$ cat src/rtl/dutmem_ctrl.sv
// ---------------------------------------------------------------------------
// dutmem_ctrl
//
// Request front-end for the single-port synchronous memory dutmem2. Accepts
// in-order read/write requests on a valid/ready channel, drives the memory
// control pins from registers, captures the memory's registered read data
// two cycles after a read is accepted and hands it back through a small
// credit-checked response FIFO.
//
// Parameters:
//   DWIDTH    - data width (matches memory DWIDTH)
//   AWIDTH    - address width (matches memory AWIDTH)
//   RSP_DEPTH - response FIFO entries, power of two >= 2
//
// Ports:
//   clk, rst                 - clock, synchronous active-high reset
//   req_valid/req_ready      - request handshake
//   req_we/req_addr/req_wdata- request payload (wdata ignored for reads)
//   rsp_valid/rsp_ready      - response handshake
//   rsp_rdata                - response data (FIFO head, 0 when empty)
//   mem_ce/mem_we/mem_addr/mem_din - registered memory control pins
//   mem_dout                 - registered read data from the memory
//   wr_count/rd_count        - accepted write/read statistics
//
// Optional feature macro: DUTMEM_CTRL_STATS_EN
//   defined   - wr_count/rd_count are saturating 16-bit counters
//   undefined - both statistics outputs are tied to zero
// ---------------------------------------------------------------------------
module dutmem_ctrl #(
  parameter int DWIDTH    = 32,
  parameter int AWIDTH    = 10,
  parameter int RSP_DEPTH = 4
) (
  input  logic              clk,
  input  logic              rst,
  input  logic              req_valid,
  output logic              req_ready,
  input  logic              req_we,
  input  logic [AWIDTH-1:0] req_addr,
  input  logic [DWIDTH-1:0] req_wdata,
  output logic              rsp_valid,
  input  logic              rsp_ready,
  output logic [DWIDTH-1:0] rsp_rdata,
  output logic              mem_ce,
  output logic              mem_we,
  output logic [AWIDTH-1:0] mem_addr,
  output logic [DWIDTH-1:0] mem_din,
  input  logic [DWIDTH-1:0] mem_dout,
  output logic [15:0]       wr_count,
  output logic [15:0]       rd_count
);

  // Pointer width carries one extra wrap bit so full and empty differ.
  localparam int PW = $clog2(RSP_DEPTH) + 1;
  localparam int IW = PW - 1;

  logic              r_ce;
  logic              r_we;
  logic [AWIDTH-1:0] r_addr;
  logic [DWIDTH-1:0] r_din;
  logic [1:0]        r_rdPipe;
  logic [PW-1:0]     r_wptr;
  logic [PW-1:0]     r_rptr;
  logic [DWIDTH-1:0] r_fifo [RSP_DEPTH];

  logic              w_accept;
  logic              w_push;
  logic              w_pop;
  logic              w_full;
  logic              w_empty;
  logic [PW-1:0]     w_occ;
  logic [1:0]        w_inflight;
  logic [PW:0]       w_used;
  logic              w_credit;

  // Credit accounting: every read that has been accepted but not yet popped
  // owns one FIFO slot, whether it is still in the memory pipe or already
  // buffered. Only the registered state is used, so a pop in the same cycle
  // does not free a slot and rsp_ready never reaches req_ready.
  assign w_occ      = r_wptr - r_rptr;
  assign w_inflight = {1'b0, r_rdPipe[0]} + {1'b0, r_rdPipe[1]};
  assign w_used     = {1'b0, w_occ} + {{(PW-1){1'b0}}, w_inflight};
  assign w_credit   = (w_used < (PW+1)'(RSP_DEPTH));

  assign req_ready  = !rst && (req_we || w_credit);
  assign w_accept   = req_valid && req_ready;

  // FIFO status: full when the wrap bits differ and the index bits match.
  assign w_empty    = (r_wptr == r_rptr);
  assign w_full     = (r_wptr[PW-1] != r_rptr[PW-1]) &&
                      (r_wptr[IW-1:0] == r_rptr[IW-1:0]);
  assign w_push     = r_rdPipe[1];
  assign w_pop      = rsp_valid && rsp_ready;

  assign rsp_valid  = !w_empty;
  assign rsp_rdata  = w_empty ? '0 : r_fifo[r_rptr[IW-1:0]];

  assign mem_ce     = r_ce;
  assign mem_we     = r_we;
  assign mem_addr   = r_addr;
  assign mem_din    = r_din;

  // Issue stage: the memory pins are registered copies of the accepted
  // request. Idle cycles drop ce/we but keep address and data stable so the
  // memory inputs do not toggle needlessly.
  always_ff @(posedge clk) begin
    if (rst) begin
      r_ce   <= 1'b0;
      r_we   <= 1'b0;
      r_addr <= '0;
      r_din  <= '0;
    end else if (w_accept) begin
      r_ce   <= 1'b1;
      r_we   <= req_we;
      r_addr <= req_addr;
      r_din  <= req_wdata;
    end else begin
      r_ce   <= 1'b0;
      r_we   <= 1'b0;
    end
  end

  // Read tracking pipe: bit 0 marks a read driven onto the memory this
  // cycle, bit 1 marks that the memory has just registered its data, which
  // is therefore captured into the FIFO on the following edge. Reset drops
  // any reads still in the pipe.
  always_ff @(posedge clk) begin
    if (rst) begin
      r_rdPipe <= 2'b00;
    end else begin
      r_rdPipe <= {r_rdPipe[0], w_accept && !req_we};
    end
  end

  // FIFO pointers. The credit rule keeps pushes away from a full FIFO; the
  // full gate only protects the stored data should that ever be violated.
  always_ff @(posedge clk) begin
    if (rst) begin
      r_wptr <= '0;
      r_rptr <= '0;
    end else begin
      if (w_push && !w_full) begin
        r_wptr <= r_wptr + PW'(1);
      end
      if (w_pop) begin
        r_rptr <= r_rptr + PW'(1);
      end
    end
  end

  // FIFO storage needs no reset: an entry is only visible after it has been
  // written, and the empty case forces the output to zero.
  always_ff @(posedge clk) begin
    if (w_push && !w_full) begin
      r_fifo[r_wptr[IW-1:0]] <= mem_dout;
    end
  end

`ifdef DUTMEM_CTRL_STATS_EN
  logic [15:0] r_wrCount;
  logic [15:0] r_rdCount;

  // Statistics: count accepted writes and reads separately, saturating at
  // the top so a long run never wraps back to a small value.
  always_ff @(posedge clk) begin
    if (rst) begin
      r_wrCount <= '0;
      r_rdCount <= '0;
    end else if (w_accept) begin
      if (req_we && (r_wrCount != 16'hFFFF)) begin
        r_wrCount <= r_wrCount + 16'd1;
      end
      if (!req_we && (r_rdCount != 16'hFFFF)) begin
        r_rdCount <= r_rdCount + 16'd1;
      end
    end
  end

  assign wr_count = r_wrCount;
  assign rd_count = r_rdCount;
`else
  assign wr_count = 16'h0000;
  assign rd_count = 16'h0000;
`endif

endmodule
$ cat config.mk
export PLATFORM = asap7
export DESIGN_NAME = dutmem_ctrl
export DESIGN_NICKNAME = d
export VERILOG_FILES = /design/src/rtl/dutmem_ctrl.sv
export SDC_FILE = /design/constraint.sdc
export NUM_CORES = 1
export LEC_CHECK = 0
export BUFFER_PORTS_ARGS = -buffer_cell BUFx4_ASAP7_75t_R
export CORE_UTILIZATION = 41
export CORNER = WC
export CTS_CLUSTER_SIZE = 12
export DETAILED_ROUTE_END_ITERATION = 10
export GPL_ROUTABILITY_DRIVEN = 0
export HOLD_SLACK_MARGIN = 10.0
export PLACE_DENSITY = 0.66
export SYNTH_ARGS = -nofsm -noshare
export SYNTH_HDL_FRONTEND = slang
export SYNTH_SLANG_ARGS = --single-unit
$ cat constraint.sdc
# times in ps, capacitances in fF
create_clock -name clk -period 570 [get_ports clk]
set_input_delay 114 -clock clk [delete_from_list [all_inputs] [get_ports clk]]
set_output_delay 114 -clock clk [all_outputs]
set_load 5 [all_outputs]
==> impl_results.rst <==
.. list-table::
   :header-rows: 1

   * - Metric
     - Value
   * - Remaining routing DRC violations
     - 0
   * - Placeable core region
     - 291.2 um2
   * - Global-route wire length before repair
     - 3.551 mm
   * - Startpoint type of the worst setup path
     - flop
   * - Gr ovfl total
     - 0
   * - Half-perimeter wire length after detailed placement
     - 1.445 mm
   * - Slew HR
     - 0.4630
   * - CTS buffer count
     - 17
   * - M3 wire len
     - 1.001 mm
   * - Power per cell area
     - 5528 mW/mm2
   * - Top-level port count
     - 189
   * - Share of post-route cells with drive strength above 1
     - 0.4372
   * - Number of buffer and inverter stages on the critical path
     - 3
   * - Share of flip-flops with an asynchronous set or reset
     - 0
   * - Iteration-0 DRC Markers
     - 230
   * - Sinks on the clock net
     - 182
   * - Max IR drop VDD
     - 2.319 mV
   * - Number of port buffers
     - 156
   * - Final worst-path setup slack
     - -31.35 ps
   * - Width of the chip
     - 19.17 um
   * - Synth cell types
     - 30
   * - Core utilization of the finished layout
     - 0.4835
   * - Number of hold violations in the final report
     - 0
   * - Largest cells by area after synthesis
     - DFFHQNx1_ASAP7_75t_R, NOR2x1_ASAP7_75t_R, AO21x2_ASAP7_75t_R, OA211x2_ASAP7_75t_R, NAND2x1_ASAP7_75t_R
   * - R2R setup slack
     - 53 ps
   * - List of cells traversed by the critical path
     - BUFx3, XOR2x1, OR3x2, BUFx6f, OA21x2, BUFx6f
   * - Final Max Tran Viols
     - 0
   * - Delay-heaviest family, CP
     - buffers and inverters
   * - Synthesized area per cell
     - 0.1291 um2
   * - Number of buffers on the longest clock path
     - 2
   * - Area Growth Syn to Fin
     - 16.51%
   * - Cell Rows
     - 63
   * - Post-Route WL
     - 2.295 mm
   * - Sequential cell area fraction in the yosys report
     - 0.4392
   * - Fraction of the cycle the final worst path needs
     - 1.055
   * - Required time reported for the critical path endpoint
     - 456 ps
   * - Layout Skew
     - 8.707 ps
   * - Number of endpoints failing setup at the final stage
     - 34
   * - Time the final worst path needs with I/O delays and setup
     - 601.4 ps
   * - Synth Instances
     - 936
   * - Final layout net count
     - 1126
   * - Max frequency
     - 1663 MHz
   * - Synth top cells by count
     - DFFHQNx1_ASAP7_75t_R, INVx1_ASAP7_75t_R, NOR2x1_ASAP7_75t_R
   * - Static leakage
     - 2164 nW
   * - Flops & latches, synth
     - 182
   * - Number of antenna repair diodes
     - 0
   * - Area of the mapped netlist
     - 120.8 um2
   * - Failing checks
     - negative setup slack
   * - Cell type contributing the most total cell area after synthesis
     - DFFHQNx1_ASAP7_75t_R
   * - Vias per Instance
     - 6.538
   * - Outcome
     - complete, but fails checks
   * - H-Tree Depth
     - 4
   * - Buffer type at the clock tree root
     - BUFx4_ASAP7_75t_R
   * - Die area
     - 367.3 um2
   * - Maximum capacitance violations
     - 0
   * - RSZ-0062 raised after global routing
     - yes
   * - Number of synthesis warnings
     - 1
   * - Overall die height
     - 19.17 um
   * - Routed wire length per instance
     - 1.937 um
   * - Data arrival time of the critical path
     - 487 ps
   * - Overall via count from detail_route
     - 7747
   * - Share of the synthesized area in the top cell type
     - 0.4392
   * - Slowest stage cell, crit path
     - DFFHQNx1_ASAP7_75t_R
   * - Dpl cells
     - 1133
   * - Antenna viol nets, final
     - 0
   * - Class of the most critical setup path
     - reg -> out
   * - Clock Pin Slew Worst Setup and Hold Paths
     - 25 ps
   * - Worst Max-Slew Pin Slew
     - 171.8 ps
   * - Dominant cell type by count on the critical path
     - BUFx6f_ASAP7_75t_R
   * - Clock latency on the worst-skew pair
     - 127 ps
   * - First-pass iteration count of the detailed router
     - 4
   * - Count of non-filler cells in the finished layout
     - 1185
   * - Delay of the slowest cell on the worst path
     - 85 ps
   * - Maximum number of pins on one net before global-route repair
     - 65
   * - Dominant cell by count in the synthesized netlist
     - DFFHQNx1_ASAP7_75t_R
   * - Total routing resource utilization after global routing
     - 0.07666
   * - Routed M4 length
     - 240 um
   * - Main synth FF type
     - DFFHQNx1_ASAP7_75t_R
   * - CTS tree
     - done
   * - Number of global-route vias before repair
     - 7148
   * - Starting utilization of the core area
     - 0.4150
   * - WL M2
     - 932 um
   * - Type of the tightest min-delay check
     - in -> reg
   * - Critical path endpoint category
     - output port
   * - Max FO, Critical Path
     - 8
[final cells by class]
class | count | area, um2
inverter | 119 | 5.249
fill | 1525 | 150.4
tap | 126 | 3.674
tie | 32 | 1.400
timing repair buffer | 198 | 21.83
multi-input combinational | 496 | 49.50
clock inverter | 10 | 1.152
sequential | 182 | 53.10
clock buffer | 22 | 4.870
[metal layers]
layer	GRT usage	part of all wire
M2	0.1700	0.41
M3	0.1387	0.44
M4	0.04093	0.10
M5	0.02924	0.052
M6	0	0
M7	0	0
[state kept, by name (all words and copies together) (netlist names), named ones only]
signal / flops
mem_ce: 1
r_rptr: 3
mem_din: 32
r_rdPipe: 2
mem_we: 1
mem_addr: 10
r_wptr: 3
r_fifo: 128
[metrics by stage]
stage / hold slack [ps] / power (mW) / setup WS, ps / setup TNS (ps) / area [um2]
floorplan: 76.54 / 0.4869 / 80.56 / 0 / 122.2
global placement: 80.40 / 0.5123 / 56.67 / 0 / 130.8
detailed placement: 78.97 / 0.5124 / 53.41 / 0 / 130.8
CTS: 20.85 / 0.7824 / -31.33 / -889.5 / 140.5
global route: 15.06 / 0.8000 / -51.57 / -1552 / 140.8
finish: 25.67 / 0.7782 / -31.35 / -870.3 / 140.8
[timing repair]
item | 4_1_cts | 5_1_grt
gates resized for setup | 88 | 1
hold endpoints to repair | 1 | 0
setup buffers | 15 | 1
pin swaps | 5 | 1
setup endpoints to repair | 34 | 34
hold buffers | 1 | 0
gates cloned | 3 | 0
[path summary, 6_finish.rpt]
check / cells after the start / from / to
worst min register to register: 1 / r_rdPipe[0]$_SDFF_PP0_ / r_rdPipe[1]$_SDFF_PP0_
worst max-delay path: 6 / r_wptr[0]$_SDFFE_PP0P_ / rsp_rdata[3]
worst max register to register: 9 / r_wptr[0]$_SDFFE_PP0P_ / mem_din[30]$_SDFFE_PP0P_
worst min-delay path: 2 / req_we / mem_we$_SDFF_PP0_
[cells in the final DEF, fill, tap and decap left out, types with 2 or more instances in the layout]
cell type and count:
DFFHQNx1_ASAP7_75t_R 181, BUFx4_ASAP7_75t_R 124, INVx1_ASAP7_75t_R 116, NOR2x1_ASAP7_75t_R 100, AO21x2_ASAP7_75t_R 84, NAND2x1_ASAP7_75t_R 65
OA211x2_ASAP7_75t_R 64, AO21x1_ASAP7_75t_R 46, AO32x1_ASAP7_75t_R 42, BUFx6f_ASAP7_75t_R 38, AND2x2_ASAP7_75t_R 36, OA21x2_ASAP7_75t_R 32
TIELOx1_ASAP7_75t_R 32, BUFx2_ASAP7_75t_R 19, BUFx10_ASAP7_75t_R 16, BUFx3_ASAP7_75t_R 13, AND3x1_ASAP7_75t_R 8, XNOR2x2_ASAP7_75t_R 5
INVx3_ASAP7_75t_R 4, BUFx12f_ASAP7_75t_R 4, INVx2_ASAP7_75t_R 3, BUFx24_ASAP7_75t_R 3, INVx5_ASAP7_75t_R 3, XOR2x2_ASAP7_75t_R 2
BUFx4f_ASAP7_75t_R 2, INVx6_ASAP7_75t_R 2
[kinds of logic (layout without fill, tap and decap cells)]
family                   Yosys count  count (layout)  share of synthesized area
other                              1              32                  0.0003620
adder cells (fa/ha/maj)            2               2                   0.002775
flip-flops                       182             182                     0.4392
buffers and inverters            257             349                     0.1513
AND/OR/NAND/NOR                  214             214                     0.1565
XOR/XNOR                           9               9                    0.01219
AO/OA/AOI/OAI                    271             271                     0.2376
[report_power, final]
part | switching, mW | internal (mW)
clock | 0.116 | 0.150
combinational | 0.0670 | 0.0886
sequential | 0.0168 | 0.338
total | 0.199 | 0.577
(Power assumes the default switching activity.)
